**src/rtl/miriscv_lsu_pkg.sv**
```systemverilog
// Shared types and helpers for the handshaked load/store unit.
package miriscv_lsu_pkg;

    // Access size encoding on lsu_size_i
    localparam logic [2:0] SZ_B  = 3'd0;
    localparam logic [2:0] SZ_H  = 3'd1;
    localparam logic [2:0] SZ_W  = 3'd2;
    localparam logic [2:0] SZ_D  = 3'd3;
    localparam logic [2:0] SZ_BU = 3'd4;
    localparam logic [2:0] SZ_HU = 3'd5;
    localparam logic [2:0] SZ_WU = 3'd6;

    typedef enum logic [1:0] {
        ST_IDLE,
        ST_REQ,
        ST_RESP,
        ST_DONE
    } lsu_state_e;

    // Byte enables for an 8-lane bus; narrower buses keep the low lanes
    function automatic logic [7:0] lsu_byte_en(input logic [2:0] size, input logic [2:0] off);
        logic [7:0] be;
        case (size)
            SZ_B, SZ_BU: be = 8'h01 << off;
            SZ_H, SZ_HU: be = 8'h03 << off;
            SZ_W, SZ_WU: be = 8'h0F << off;
            default:     be = 8'hFF;
        endcase
        return be;
    endfunction

    // 1 when the size exists for this XLEN and the offset is naturally aligned
    function automatic logic lsu_access_ok(input logic [2:0] size, input logic [2:0] off,
                                           input logic is64);
        logic ok;
        case (size)
            SZ_B, SZ_BU: ok = 1'b1;
            SZ_H, SZ_HU: ok = ~off[0];
            SZ_W:        ok = (off[1:0] == 2'b00);
            SZ_WU:       ok = is64 && (off[1:0] == 2'b00);
            SZ_D:        ok = is64 && (off == 3'b000);
            default:     ok = 1'b0;
        endcase
        return ok;
    endfunction

endpackage

```
**src/rtl/miriscv_lsu_load_ext.sv**
```systemverilog
// Load lane select plus sign/zero extension of the bus read data.
module miriscv_lsu_load_ext
    import miriscv_lsu_pkg::*;
#(
    parameter int unsigned XLEN = 32
) (
    input  logic [XLEN-1:0]           rdata,
    input  logic [$clog2(XLEN/8)-1:0] off,
    input  logic [2:0]                size,
    output logic [XLEN-1:0]           data
);

    logic [XLEN-1:0] lane;

    // Move the addressed byte lane down to bit 0
    assign lane = rdata >> {off, 3'b000};

    // Extend the selected field to full width
    always_comb begin
        data = lane;
        case (size)
            SZ_B:    data = XLEN'($signed(lane[7:0]));
            SZ_BU:   data = XLEN'(lane[7:0]);
            SZ_H:    data = XLEN'($signed(lane[15:0]));
            SZ_HU:   data = XLEN'(lane[15:0]);
            SZ_W:    data = XLEN'($signed(lane[31:0]));
            SZ_WU:   data = XLEN'(lane[31:0]);
            default: data = lane;
        endcase
    end

endmodule

```
**src/rtl/miriscv_lsu_bus.sv**
```systemverilog
// Registered req/gnt/rvalid load/store unit; stalls the core until the bus
// transaction finishes. Optional bus timeout: MIRISCV_LSU_TIMEOUT_EN.
module miriscv_lsu_bus
    import miriscv_lsu_pkg::*;
#(
    parameter int unsigned XLEN        = 32,
    parameter int unsigned ADDR_W      = 32,
    parameter int unsigned TIMEOUT_CYC = 255
) (
    input  logic              clk_i,
    input  logic              rst_i,
    input  logic              lsu_req_i,
    input  logic              lsu_we_i,
    input  logic [2:0]        lsu_size_i,
    input  logic [ADDR_W-1:0] lsu_addr_i,
    input  logic [XLEN-1:0]   lsu_data_i,
    output logic              lsu_stall_req_o,
    output logic [XLEN-1:0]   lsu_data_o,
    output logic              lsu_misalign_o,
    output logic              lsu_err_o,
    output logic              data_req_o,
    input  logic              data_gnt_i,
    output logic              data_we_o,
    output logic [XLEN/8-1:0] data_be_o,
    output logic [ADDR_W-1:0] data_addr_o,
    output logic [XLEN-1:0]   data_wdata_o,
    input  logic              data_rvalid_i,
    input  logic [XLEN-1:0]   data_rdata_i,
    input  logic              data_err_i
);

    localparam int unsigned NB    = XLEN / 8;
    localparam int unsigned OFF_W = $clog2(NB);

    lsu_state_e       state_q;
    logic             we_q;
    logic [2:0]       size_q;
    logic [OFF_W-1:0] off_q;
    logic [OFF_W-1:0] off_in;
    logic             access_ok_c;
    logic [NB-1:0]    be_c;
    logic [XLEN-1:0]  wdata_c;
    logic [XLEN-1:0]  load_data_c;

`ifdef MIRISCV_LSU_TIMEOUT_EN
    logic [15:0] to_cnt_q;
    logic        to_hit_c;

    // Timeout fires after TIMEOUT_CYC cycles spent in REQ/RESP
    assign to_hit_c = (to_cnt_q == 16'(TIMEOUT_CYC - 1));
`else
    logic unused_timeout;

    assign unused_timeout = ^32'(TIMEOUT_CYC);
`endif

    // Request decode from the live core inputs (only consumed in IDLE)
    assign off_in      = lsu_addr_i[OFF_W-1:0];
    assign access_ok_c = lsu_access_ok(lsu_size_i, 3'(off_in), XLEN == 64);
    assign be_c        = NB'(lsu_byte_en(lsu_size_i, 3'(off_in)));

    // Core is held until the one-cycle DONE state
    assign lsu_stall_req_o = lsu_req_i && (state_q != ST_DONE);

    // Replicate store data so every enabled lane carries it
    always_comb begin
        wdata_c = lsu_data_i;
        case (lsu_size_i)
            SZ_B, SZ_BU: wdata_c = {NB{lsu_data_i[7:0]}};
            SZ_H, SZ_HU: wdata_c = {(XLEN/16){lsu_data_i[15:0]}};
            SZ_W, SZ_WU: wdata_c = {(XLEN/32){lsu_data_i[31:0]}};
            default:     wdata_c = lsu_data_i;
        endcase
    end

    miriscv_lsu_load_ext #(
        .XLEN (XLEN)
    ) u_load_ext (
        .rdata (data_rdata_i),
        .off   (off_q),
        .size  (size_q),
        .data  (load_data_c)
    );

    // Transaction FSM with all core- and bus-facing outputs registered
    always_ff @(posedge clk_i) begin
        if (rst_i) begin
            state_q        <= ST_IDLE;
            we_q           <= 1'b0;
            size_q         <= 3'd0;
            off_q          <= '0;
            lsu_data_o     <= '0;
            lsu_misalign_o <= 1'b0;
            lsu_err_o      <= 1'b0;
            data_req_o     <= 1'b0;
            data_we_o      <= 1'b0;
            data_be_o      <= '0;
            data_addr_o    <= '0;
            data_wdata_o   <= '0;
`ifdef MIRISCV_LSU_TIMEOUT_EN
            to_cnt_q       <= 16'd0;
`endif
        end else begin
            case (state_q)
                ST_IDLE: begin
                    if (lsu_req_i) begin
                        we_q   <= lsu_we_i;
                        size_q <= lsu_size_i;
                        off_q  <= off_in;
                        if (!access_ok_c) begin
                            lsu_misalign_o <= 1'b1;
                            state_q        <= ST_DONE;
                        end else begin
                            data_req_o   <= 1'b1;
                            data_we_o    <= lsu_we_i;
                            data_be_o    <= be_c;
                            data_addr_o  <= {lsu_addr_i[ADDR_W-1:OFF_W], OFF_W'(0)};
                            data_wdata_o <= wdata_c;
`ifdef MIRISCV_LSU_TIMEOUT_EN
                            to_cnt_q     <= 16'd0;
`endif
                            state_q      <= ST_REQ;
                        end
                    end
                end
                ST_REQ: begin
`ifdef MIRISCV_LSU_TIMEOUT_EN
                    to_cnt_q <= to_cnt_q + 16'd1;
                    if (to_hit_c) begin
                        data_req_o <= 1'b0;
                        lsu_err_o  <= 1'b1;
                        state_q    <= ST_DONE;
                    end else
`endif
                    if (data_gnt_i) begin
                        data_req_o <= 1'b0;
                        state_q    <= ST_RESP;
                    end
                end
                ST_RESP: begin
`ifdef MIRISCV_LSU_TIMEOUT_EN
                    to_cnt_q <= to_cnt_q + 16'd1;
                    if (to_hit_c) begin
                        lsu_err_o <= 1'b1;
                        state_q   <= ST_DONE;
                    end else
`endif
                    if (data_rvalid_i) begin
                        lsu_err_o <= data_err_i;
                        if (!we_q && !data_err_i) begin
                            lsu_data_o <= load_data_c;
                        end
                        state_q <= ST_DONE;
                    end
                end
                default: begin
                    lsu_misalign_o <= 1'b0;
                    lsu_err_o      <= 1'b0;
                    state_q        <= ST_IDLE;
                end
            endcase
        end
    end

endmodule

```
**config.mk**
```make
export PLATFORM = ihp-sg13g2
export DESIGN_NAME = miriscv_lsu_bus
export DESIGN_NICKNAME = d
export VERILOG_FILES = /design/src/rtl/miriscv_lsu_pkg.sv /design/src/rtl/miriscv_lsu_load_ext.sv /design/src/rtl/miriscv_lsu_bus.sv
export SDC_FILE = /design/constraint.sdc
export NUM_CORES = 1
export LEC_CHECK = 0
export BUFFER_PORTS_ARGS = -buffer_cell sg13g2_buf_2
export CORE_MARGIN = 20
export CORE_UTILIZATION = 30
export DETAILED_ROUTE_END_ITERATION = 12
export PLACE_DENSITY = 0.6
export SYNTH_ARGS = -nofsm -noshare
export SYNTH_HDL_FRONTEND = slang
export SYNTH_SLANG_ARGS = --single-unit
```
**constraint.sdc**
```tcl
create_clock -name clk_i -period 1.12 [get_ports clk_i]
set_clock_uncertainty 0.2 [all_clocks]
set_input_delay 0.168 -clock clk_i [delete_from_list [all_inputs] [get_ports clk_i]]
set_output_delay 0.168 -clock clk_i [all_outputs]
set_load 0.02 [all_outputs]
```
# == Word level (Yosys, flattened, before mapping) ==
# Index checks and enable logic that the tools add are counted.
# op_classes
mul,0
order_cmp,0
shift,4
n_bitwise,3
div,0
reduce_logical,21
mux,18
n_eq_ne,16
addsub,0
# ops
cell,n
$pmux W32 S4,1
$pmux W32 S2,1
$shr A32 B5 Y32,1
$eq A3 B3 Y1 const B,5
$ne A2 B2 Y1 const B,6
$pmux W4 S3,1
$reduce_and A3 Y1,4
$reduce_or A2 Y1,5
$mux W2,4
$eq A3 B1 Y1 const B,2
$logic_not A3 Y1,2
$mux W1,6
$pmux W1 S2,3
$pmux W2 S3,1
$logic_not A2 Y1,2
$reduce_and A2 Y1,2
$reduce_and A4 Y1,1
$shl A1 B2 Y4 const A,1
$shl A2 B2 Y4 const A,1
$shl A4 B2 Y4 const A,1
$eq A3 B2 Y1 const B,1
$not A1 Y1,3
$pmux W1 S3,1
$eq A2 B1 Y1 const B,1
4 further kinds,6
# totals
word_cells,74
mem_bits_rw,0
latchBits,0
rom_bits,0
mem_count,0
in_bits,106
output_inout_bits,105
regBits,110

# == Depth between registers and ports, before layout ==
# Gate-level depths: netlist (run 1).
# logic_depth
ltp_word,6
depth_mapped,8
ltp_nobuf,4

# == Cells and area by module ==
# From an unflattened synthesis (run 1), not the netlist that was laid out.
# hier_totals
cells_unflattened,677
hier_area_um2,11348.8
# modules_own_cells
mod,seq_area_each_um2,area_per_inst_um2,cells_each,n_inst
miriscv_lsu_bus,5388.8,10095.2,554,1
miriscv_lsu_load_ext,0.0,1253.7,123,1

# == Least setup slack after synthesis (run 1) ==
# No wires, ideal clock.
# synth_path
path_type,register to register
startpoint,register size_q[0]
endpoint,register lsu_data_o[16]
path_slack_ns,-0.104
synth_period_minus_slack_ns,1.224
required_time_ns,0.782
arrival_time_ns,0.887
setup_ns,0.138
stages_incl_launch_ff,8
path_buffers,3
cell_sequence,dfrbpq_1 > buf_8 > mux2_1 > nor3_1 > or4_1 > buf_4 > buf_16 > a221oi_1
# synth_via
elab_chain_len,2
word_cells_on_any_way,5
classes_between,eq/ne (3); mux (1); reduce/logical (1)
# synth_rtl
item,line_no,text
start: declaration,miriscv_lsu_bus.sv:37,logic [2:0] size_q;
start signal: assignment,miriscv_lsu_bus.sv:108,size_q <= lsu_size_i;
$eq A3 B3 Y1 (tied with other cells),miriscv_lsu_load_ext.sv:21,case (size)
$pmux W32 S4 *,miriscv_lsu_load_ext.sv:21,
end signal: assignment,miriscv_lsu_bus.sv:151,lsu_data_o <= load_data_c;
end: declaration,miriscv_lsu_bus.sv:18,"output logic [XLEN-1:0] lsu_data_o,"
# Every way passes the cells marked *; elsewhere a longest branch is shown, timed or not.
# A chain may end at the register's enable or synchronous reset.

# == Worst setup path in the final report (run 1) ==
# layout_path
startpoint,register off_q[0]
endpoint,register lsu_data_o[31]
# layout_via
elab_chain_len,2
# layout_rtl
item,line_no,text
start: declaration,miriscv_lsu_bus.sv:38,logic [OFF_W-1:0] off_q;
start signal: assignment,miriscv_lsu_bus.sv:109,off_q <= off_in;
$shr A32 B5 Y32,miriscv_lsu_load_ext.sv:16,"assign lane = rdata >> {off, 3'b000};"
$pmux W32 S4,miriscv_lsu_load_ext.sv:21,
# No other way between the ends.

==> metrics.md, run 1 <==
| Metric | Value |
|---|---|
| Status | complete, but fails checks |
| Failing checks | max-fanout violations, negative setup slack |
| Top cell type's share of synthesized area | 0.485 |
| Crit-path cells | mux2_2, nor3_2, or4_1, buf_8, buf_1, buf_2, a221oi_1 |
| Class of the most critical setup path | flop to flop |
| Flop and latch count out of synthesis | 110 |
| Final setup fails | ~110 |
| Int Pwr | 9.21 mW |
| Grt Metal4 use | 0.00129 |
| Synth Area per Inst | approximately 17 um2 |
| Maximum root-to-sink buffer count | 2 |
| Xor and xnor fraction of the mapped netlist area | 0 |
| Worst r2r src | off_q[0]$_SDFFE_PP0P_ |
| Effective utilization at floorplan | 0.306 |
| Clk Latency, worst-skew pair | 0.32 ns |
| Ys Warns | 1 |
| DRC viols | 0 |
| Relative slew slack | 0.925 |
| Endpoints failing hold | 0 |
| Critical Path Start | off_q[0]$_SDFFE_PP0P_ |
| Area contributors post-synth | dfrbpq_1 (48%), mux2_1 (8.5%), a21oi_1 (8.2%) |
| Core area | 36300 um2 |
| CTS root buf | buf_8 |
| Vias in the first global route | a little under 7000 |
| Congestion Overflow GR | 0 |
| Post-synthesis mux area share | 0.0867 |
| Period minus WS final | 1.35 ns |
| Tap Cells | 0 |
| Compound-Gate Fraction of Synth Area | 0.169 |
| Total CTS buffers | 17 |
| Post-synthesis instance total | approximately 640 |
| CTS clock-pin slew for the worst setup and hold paths | ~0.03 ns |
| Initial DRC Count | between 300 and 400 |
| Hold_sp | data_rdata_i[1] |
| Routability cong. | 0.592 |
| Antenna Nets Post-Route | 0 |
| Post-synthesis sequential area ratio | 0.485 |
| Total Neg Setup Slack | -13.80 ns |
| Die extent in y | between 200 and 250 um |
| Initial antenna violation count | 0 |
| Min-delay worst type | input pin to flop |
| Critical path's slowest cell | or4_1 |
| Gr usage total | 0.0796 |
| Largest net degree at the start of global routing | 17 |
| Fmax achieved | between 700 and 800 MHz |
| Combinational share of power | 0.220 |
| Final Max Slew Viols | 0 |
| I/O Buffers | 208 |
| Max Cap Viol | 0 |
| Critical-path maximum fanout | 6 |
| Cell Area, Synth | around 11000 um2 |
| H-tree depth | 4 |
| Die width | between 200 and 250 um |
| First-pass GRT wire length | 48700 um |
| Metal3 Usage GRT | 0.127 |
| Final Cycle Share | 1.20 |
| First-pass iteration count of the detailed router | 5 |
| Synth cell types | 29 |
| Max IR drop VDD | 42500 uV |
| Clk sinks | 110 |
| Slowest cell delay on critical path | between 0.2 and 0.25 ns |
| Busiest layer in global routing | Metal2 |
| P&R area growth vs syn | 70.7% |
| CP arrival | roughly 1.3 ns |
| Metal2 GRT Util | 0.198 |
| Num rows | 50 |
| Clock share of power | 0.287 |
| Pwr dens | 608 nW/um2 |
| Sequential share of power | 0.494 |
| Critical Path Start Type | flop |
| CTS tree | done |
| Leakage power | 1280 nW |
| Worst Max-Slew Pin Slew | about 0.19 ns |
| Net switching power | approximately 2.3 mW |
| Final WS setup | -0.228 ns |
| Req. time, crit path | between 1 and 1.5 ns |
| Post-synth top area cell | dfrbpq_1 |
| Main flop type after synthesis | dfrbpq_1 |
| Crit. End Element | flop |
| Vias | ~6500 |
| Main combinational cell family by area after synthesis | compound AO/OA/AOI/OAI gates |
| RSZ-0062 raised after global routing | true |
| Final wirelength | 33600 um |
| Worst Hold Margin | 0.0189 ns |
| Worst reg2reg setup slack | -0.23 ns |
| Most frequent cell after synthesis | dfrbpq_1 |
| Vias/cell | roughly 5.4 |
| Die area | ~54000 um2 |
| Final HPWL DP | 24900 um |
| IO Pins | 211 |
| Sw frac | 0.202 |
| Top cells by count, synth | dfrbpq_1 (110), a21oi_1 (101), nand3_1 (63) |
| Routed wire per std cell | 28.0 um |
| Nets@finish | roughly 1300 |
| Ratio of cells with drive above 1 in the final layout | 0.363 |
| Max-fanout violation count | 1 |
| Simple-gate portion of the synthesized area | 0.149 |
| # diodes | 0 |
-- placed cells by master (no fill, tap or decap), types with 3 or more instances in the layout --
cell type	count
buf_2	240
nor4_2	3
dfrbpq_1	102
dlygate4sd3_1	92
dfrbpq_2	8
o21ai_1	53
mux2_1	52
or2_1	15
inv_1	31
a22oi_1	10
buf_4	11
buf_16	49
nor2b_1	3
nand3_1	63
a21oi_1	76
nand2_2	18
nor3_2	31
tiehi	110
a21oi_2	26
nor2_1	6
nand2_1	16
buf_8	41
and2_2	3
a221oi_1	25
buf_1	83
nand2b_1	10
nor3_1	12
-- per-layer routing --
layer	wire length, um	up-vias
Metal1	-	3387
Metal4	846	0
Metal3	14700	154
Metal2	18000	2941
Metal5	0	-
-- power groups by stage --
stage | Clock, mW | Sequential [mW] | Combinational [mW]
after floorplan | 0 | 5.81 | 0.915
after global placement | 0 | 5.73 | 1.70
after detailed placement | 0 | 5.74 | 1.71
after CTS | 3.39 | 5.69 | 2.35
after global routing | 3.57 | 5.71 | 2.69
final | 3.31 | 5.70 | 2.54
-- worst paths after layout --
| kind | end | depth (start not counted) |
|---|---|---|
| worst max register to register | lsu_data_o[31]$_SDFFE_PP0P_ | 7 |
| worst min register to register | data_wdata_o[17]$_SDFFE_PP0P_ | 2 |
| worst max-delay path | lsu_data_o[31]$_SDFFE_PP0P_ | 7 |
| worst min-delay path | lsu_data_o[1]$_SDFFE_PP0P_ | 5 |
-- sequential cells by signal, indices dropped and copies added, names as in the netlist, 2 cells and up --
name          count
data_addr_o      30
data_be_o         4
data_wdata_o     32
lsu_data_o       32
off_q             2
size_q            3
state_q           2
-- per-stage QoR --
stage               utilization  total power [mW]  worst slack [ns]  instance area (um2)  cells
floorplan                     -              6.73            -0.104                12000    754
global route              0.523              12.0            -0.314                19000   1199
CTS                       0.508              11.4            -0.148                18400   1175
global placement          0.410              7.44            -0.174                14900   1055
finish                    0.523              11.5            -0.228                19000   1199
detailed placement        0.410              7.45            -0.201                14900   1056
-- repair_timing --
item,CTS,global route
hold buffers,87,5
hold endpoints to repair,88,7
resized for setup,141,46
pin swaps,142,71
setup buffers,14,22
setup endpoints to repair,104,113
-- worst max-delay path, delay by kind of cell, from the launching register on --
kind	cells	cell delay, ns
mux	1	0.16
flops	1	0.20
compound gates	1	0.12
simple gates	2	0.26
buf+inv	3	0.26
-- cell type report --
type                            count  area [um2]
Multi-Input combinational cell    428        4940
Timing Repair Buffer              499        6880
Fill cell                        1959       17300
Sequential cell                   110        5400
Clock inverter                      2        10.9
Inverter                           31         172
Clock buffer                       17         749
Tie cell                          112         813
-- logic make-up after synthesis --
logic type             Yosys count
multiplexers                    53
buffers and inverters          104
AO/OA/AOI/OAI                  190
other                            2
AND/OR/NAND/NOR                185
flip-flops                     110
Note: power is estimated with default switching activity, not from simulation.
==> inputs of run 2 (changes only) <==
--- a/config.mk
+++ b/config.mk
@@ -9,7 +9,6 @@
 export CORE_MARGIN = 20
 export CORE_UTILIZATION = 30
 export DETAILED_ROUTE_END_ITERATION = 12
-export PLACE_DENSITY = 0.6
 export SYNTH_ARGS = -nofsm -noshare
 export SYNTH_HDL_FRONTEND = slang
 export SYNTH_SLANG_ARGS = --single-unit
==> metrics.md, run 2 (synthesis results as in run 1) <==
| Metric | Value |
|---|---|
| Final wirelength | 33700 um (+0.38%) |
| Min-delay worst type | input pin to flop |
| Class of the most critical setup path | flop to flop |
| Most frequent cells in the layout | buf_2 (237), tiehi (110), dfrbpq_1 (106), dlygate4sd3_1 (92), buf_1 (85) |
| Final WS setup | -0.168 ns (+0.0607 ns) |
| Endpoints failing hold | 0 (unchanged) |
| RSZ-0062 raised after global routing | true |
| Hold path cells | 4 (-1) |
| Post-Place Cells | 1051 (-0.47%) |
| Final core occ | 0.510 (-0.0129) |
| Worst Hold Margin | 0.0195 ns (+0.000603 ns) |
| Req. time, crit path | 1.09 ns (about the same) |
| Fmax achieved | 777 MHz (+4.7%) |
| Final setup fails | 107 (-1.8%) |
| Failing checks | max-fanout violations, negative setup slack |
| Critical Path Start | off_q[0]$_SDFFE_PP0P_ |
| Initial DRC Count | 361 (+8.4%) |
| Nets@finish | 1295 (-0.77%) |
| Max-fanout violation count | 1 (unchanged) |
| Routability cong. | 0.586 (-1.1%) |
| R2R cell count | 6 (-1) |
| Critical Path Start Type | flop |
| CTS clock-pin slew for the worst setup and hold paths | 0.03 ns (about the same) |
| Largest net degree at the start of global routing | 17 (unchanged) |
| Clk sinks | 110 (unchanged) |
| Crit. End Element | flop |
| Hold_sp | data_err_i |
| Die extent in y | 232 um (unchanged) |
| Max IR drop VDD | 11500 uV (-73%) |
| Relative slew slack | 0.924 (-0.000933) |
| Total Neg Setup Slack | -8.52 ns (+5.28 ns) |
| H-tree depth | 4 (unchanged) |
| Worst slack, placed | -0.264 ns (-0.0628 ns) |
| Status | complete, but fails checks |
| Clk Latency, worst-skew pair | 0.31 ns (about the same) |
| Worst Max-Slew Pin Slew | 0.189 ns (+0.00234 ns) |
| Critical-path maximum fanout | 8 (+2) |
| Gr usage total | 0.0786 (-0.000938) |
| Worst reg2reg setup slack | -0.17 ns (+0.06 ns) |
| Critical R2R Capture | lsu_data_o[22]$_SDFFE_PP0P_ |
| Antenna Nets Post-Route | 0 (unchanged) |
| Max Cap Viol | 0 (unchanged) |
| Final Max Slew Viols | 0 (unchanged) |
| P&R area growth vs syn | 66.5% |
| Die width | 232 um (unchanged) |
| Congestion Overflow GR | 0 (unchanged) |
| Worst r2r src | off_q[0]$_SDFFE_PP0P_ |
| Maximum root-to-sink buffer count | 2 (unchanged) |
| Core area | 36300 um2 (unchanged) |
| First-pass GRT wire length | 48500 um (-0.33%) |
| Tap Cells | 0 (unchanged) |
| I/O Buffers | 208 (unchanged) |
| Vias in the first global route | 6759 (-0.19%) |
| # diodes | 0 (unchanged) |
| First-pass iteration count of the detailed router | 4 (-1) |
| CP arrival | 1.26 ns (-0.06 ns) |
| CTS tree | done |
| Initial antenna violation count | 0 (unchanged) |
| CTS root buf | buf_8 |
| DRC viols | 0 (unchanged) |
| Effective utilization at floorplan | 0.306 (unchanged) |
| Final Cycle Share | 1.15 (-0.0542) |
| Biggest regs | data_wdata_o x32, lsu_data_o x32, data_addr_o x30 |
| Cell Count, Final, Fillers Out | 1189 (-0.83%) |
| Commonest non-fill, non-tap cell in the layout | buf_2 |
| Hold Path Sink | lsu_data_o[17]$_SDFFE_PP0P_ |
| Routed wire per std cell | 28.3 um (+1.2%) |
| Final HPWL DP | 24800 um (-0.31%) |
| Leakage power | 1290 nW (+1.2%) |
| Num rows | 50 (unchanged) |
| Total CTS buffers | 17 (unchanged) |
| Die area | 54000 um2 (unchanged) |
| IO Pins | 211 (unchanged) |
| Ratio of cells with drive above 1 in the final layout | 0.347 (-0.0155) |
| Period minus WS final | 1.29 ns (-0.0607 ns) |
| Vias | 6484 (+0.031%) |
| Pwr dens | 617 nW/um2 (+1.4%) |
| Vias/cell | 5.45 (+0.87%) |
==> run 2: timing repair <==
| action | in CTS | in global routing |
|---|---|---|
| endpoints found under the setup margin | 101 | 108 |
| hold buffers | 87 | 5 |
| resized for setup | 27 | 137 |
| setup buffers | 12 | 17 |
| hold endpoints to repair | 94 | 5 |
| pin swaps | 20 | 99 |
==> run 2: cell type report <==
type	instances	area (um2)
clock buffer	17	749
inverter	31	171
multi-input combinational	428	4940
sequential	110	5400
tie	112	813
fill	1977	17800
timing repair buffer	489	6430
clock inverter	2	10.9
==> run 2: worst max-delay path by stage <==
stage	end
2_1_floorplan	lsu_data_o[16]$_SDFFE_PP0P_
3_3_place_gp	data_addr_o[17]$_SDFFE_PP0P_
3_5_place_dp	lsu_data_o[14]$_SDFFE_PP0P_
4_1_cts	lsu_data_o[22]$_SDFFE_PP0P_
5_1_grt	lsu_data_o[18]$_SDFFE_PP0P_
6_report	lsu_data_o[22]$_SDFFE_PP0P_
==> run 2: metal layers <==
layer / wire length, um / vias to the layer above / track usage
Metal4: 992 / 0 / 0.00121
Metal3: 14600 / 141 / 0.127
Metal1: - / 3372 / -
Metal2: 18100 / 2971 / 0.193
Metal5: 0 / - / 0
==> run 2: stage by stage <==
step,instance area [um2],power [mW]
final,18500,11.4
after global routing,18500,11.8
after CTS,17100,11.0
after detailed placement,14700,7.40
after global placement,14700,7.39
after floorplan,12000,6.73
==> run 2: worst max-delay path, stage by stage (launching register included) <==
cell,delay [ns]
dfrbpq_2,0.21
mux2_2,0.16
nor3_1,0.04
or4_1,0.23
buf_4,0.10
buf_8,0.08
a221oi_1,0.12
==> run 2: power breakdown <==
| part | switching (mW) | internal [mW] |
|---|---|---|
| clock | 1.14 | 2.15 |
| combinational | 1.07 | 1.37 |
| sequential | 0.0941 | 5.60 |
==> inputs of run 3 (changes only) <==
--- a/config.mk
+++ b/config.mk
@@ -5,10 +5,12 @@
 export SDC_FILE = /design/constraint.sdc
 export NUM_CORES = 1
 export LEC_CHECK = 0
-export BUFFER_PORTS_ARGS = -buffer_cell sg13g2_buf_2
 export CORE_MARGIN = 20
-export CORE_UTILIZATION = 30
+export CORE_UTILIZATION = 55
 export DETAILED_ROUTE_END_ITERATION = 12
+export DONT_BUFFER_PORTS = 1
+export HOLD_SLACK_MARGIN = 0.12
+export PLACE_DENSITY = 0.76
 export SYNTH_ARGS = -nofsm -noshare
 export SYNTH_HDL_FRONTEND = slang
 export SYNTH_SLANG_ARGS = --single-unit
==> metrics.md, run 3 (synthesis results as in run 1) <==
| Metric | Value |
|---|---|
| Worst Hold Margin | -0.264 ns (-0.283 ns) |
| Initial DRC Count | 607 (+68%) |
| CP arrival | 1.25 ns (about the same) |
| Final design area excluding fillers | 15100 um2 (-18%) |
| Post-Place Cells | 794 (-24%) |
| Largest net degree at the start of global routing | 111 (+94) |
| Pwr dens | 722 nW/um2 (+17%) |
| # diodes | 0 (unchanged) |
| Vias in the first global route | 5424 (-20%) |
| Routed Metal2 length | 16300 um (-9.8%) |
| Metal4 Wirelength | 2490 um (+150%) |
| Final HPWL DP | 21100 um (-15%) |
| Final WS setup | -0.170 ns (-0.00224 ns) |
| Die width | 182 um (-22%) |
| Effective utilization at floorplan | 0.577 (+0.271) |
| Vias/cell | 6.81 (+25%) |
| RSZ-0062 raised after global routing | true |
| Crit. End Element | flop |
| I/O Buffers | 0 (-100%) |
| Final Max Slew Viols | 0 (unchanged) |
| Routed wire per std cell | 35.8 um (+26%) |
| Highest Signal Layer | Metal5 |
| IO Pins | 211 (unchanged) |
| Period minus WS final | 1.29 ns (+0.00224 ns) |
| Endpoints failing hold | 110 (+110) |
| Clk sinks | 110 (unchanged) |
| H-tree depth | 4 (unchanged) |
| Die extent in y | 182 um (-22%) |
| Congestion Overflow GR | 0 (unchanged) |
| Antenna Nets Post-Route | 0 (unchanged) |
| Ratio of cells with drive above 1 in the final layout | 0.210 (-0.138) |
| Final setup fails | 106 (-0.93%) |
| Routability cong. | 0.605 (+3.2%) |
| Critical Path Start Type | flop |
| Relative slew slack | 0.924 (about the same) |
| Die area | 33200 um2 (-39%) |
| Tap Cells | 0 (unchanged) |
| Num rows | 36 (-28%) |
| Final wirelength | 31400 um (-6.8%) |
| Cell Count, Final, Fillers Out | 878 (-26%) |
| Storage element area | 5400 um2 (about the same) |
| Footprint of the multi-input gates | 4860 um2 (-1.5%) |
| Critical-path maximum fanout | 8 (unchanged) |
| Clk Latency, worst-skew pair | 0.29 ns (-0.02 ns) |
| DRC viols | 0 (unchanged) |
| Max-fanout violation count | 1 (unchanged) |
| Vias | 5982 (-7.7%) |
| Layout filler cell count | 711 (-64%) |
| WL Metal3 | 12600 um (-14%) |
| Area after DPL | 12200 um2 (-17%) |
| Nets@finish | 984 (-24%) |
| Commonest non-fill, non-tap cell in the layout | tiehi |
| Worst Max-Slew Pin Slew | 0.192 ns (+0.00220 ns) |
| Gr usage total | 0.113 (+0.0340) |
| Fmax achieved | 775 MHz (-0.17%) |
| Req. time, crit path | 1.08 ns (about the same) |
| First-pass GRT wire length | 41900 um (-14%) |
| Total CTS buffers | 17 (unchanged) |
| Total Neg Setup Slack | -10.23 ns (-1.71 ns) |
| Min-delay worst type | input pin to flop |
| Biggest regs | data_wdata_o x32, lsu_data_o x32, data_addr_o x30 |
| CTS clock-pin slew for the worst setup and hold paths | 0.03 ns (about the same) |
| P&R area growth vs syn | 35.7% |
| Most frequent cells in the layout | tiehi (110), dfrbpq_1 (105), a21oi_1 (86), nand3_1 (63), o21ai_1 (53) |
| Final core occ | 0.783 (+0.273) |
| Class of the most critical setup path | flop to flop |
| CTS root buf | buf_8 |
| First-pass iteration count of the detailed router | 5 (+1) |
| Initial antenna violation count | 0 (unchanged) |
| Core area | 19300 um2 (-47%) |
| CTS tree | done |
| Status | complete, but fails checks |
| Leakage power | 407 nW (-69%) |
| Final Cycle Share | 1.15 (+0.00200) |
| Max IR drop VDD | 11500 uV (-0.54%) |
| Failing checks | negative hold slack, max-fanout violations, negative setup slack |
| Maximum root-to-sink buffer count | 2 (unchanged) |
| Max Cap Viol | 0 (unchanged) |
-- run 3: cell count changes in the layout (fill, tap and decap cells not counted), sizes merged --
cell / delta
buf: -260
dlygate4sd3: -51
-- run 3: worst max-delay path, cell delays in order (launching register included) --
cell and delay (ns):
dfrbpq_2 0.21, buf_2 0.10, buf_8 0.09, buf_16 0.08, mux2_1 0.14, a22oi_1 0.08
or2_1 0.12, a221oi_1 0.13
-- run 3: per-layer routing --
| metal | up-vias | GRT usage |
|---|---|---|
| Metal4 | 8 | 0.00795 |
| Metal3 | 401 | 0.162 |
| Metal2 | 2831 | 0.297 |
| Metal1 | 2742 | - |
| Metal5 | - | 0 |
-- run 3: through the flow --
step	setup WS (ns)	power [mW]
detailed placement	-0.184	6.97
global placement	-0.142	6.93
CTS	-0.147	10.6
finish	-0.170	10.9
floorplan	-0.104	6.73
global route	-0.221	11.2
-- run 3: worst paths after layout --
kind                         startpoint                          end  slack, ns  cells past startpoint
min reg2reg  lsu_data_o[1]$_SDFFE_PP0P_   lsu_data_o[1]$_SDFFE_PP0P_       0.16                      2
min                               rst_i            we_q$_SDFFE_PP0P_      -0.26                      1
max reg2reg       off_q[0]$_SDFFE_PP0P_  lsu_data_o[12]$_SDFFE_PP0P_      -0.17                      7
max               off_q[0]$_SDFFE_PP0P_  lsu_data_o[12]$_SDFFE_PP0P_      -0.17                      7
-- run 3: power breakdown --
part           total (mW)  switching [mW]  internal [mW]
Clock                3.28            1.14           2.14
Sequential           5.84           0.236           5.61
Combinational        1.76           0.773          0.987
Total                10.9            2.15           8.74
-- run 3: layout make-up --
class / instances / share of cell area
Clock buffer: 17 / 0.0497
Clock inverter: 2 / 0.000722
Inverter: 31 / 0.0114
Multi-Input combinational cell: 428 / 0.323
Sequential cell: 110 / 0.358
Tie cell: 112 / 0.0539
Timing Repair Buffer: 178 / 0.204
-- run 3: repair_timing --
action,in CTS,in global routing
endpoints found under the hold margin,110,110
gates resized for setup,107,52
setup buffers,18,14
setup endpoints to repair,105,109
hold buffers,33,8
pin swaps,154,58
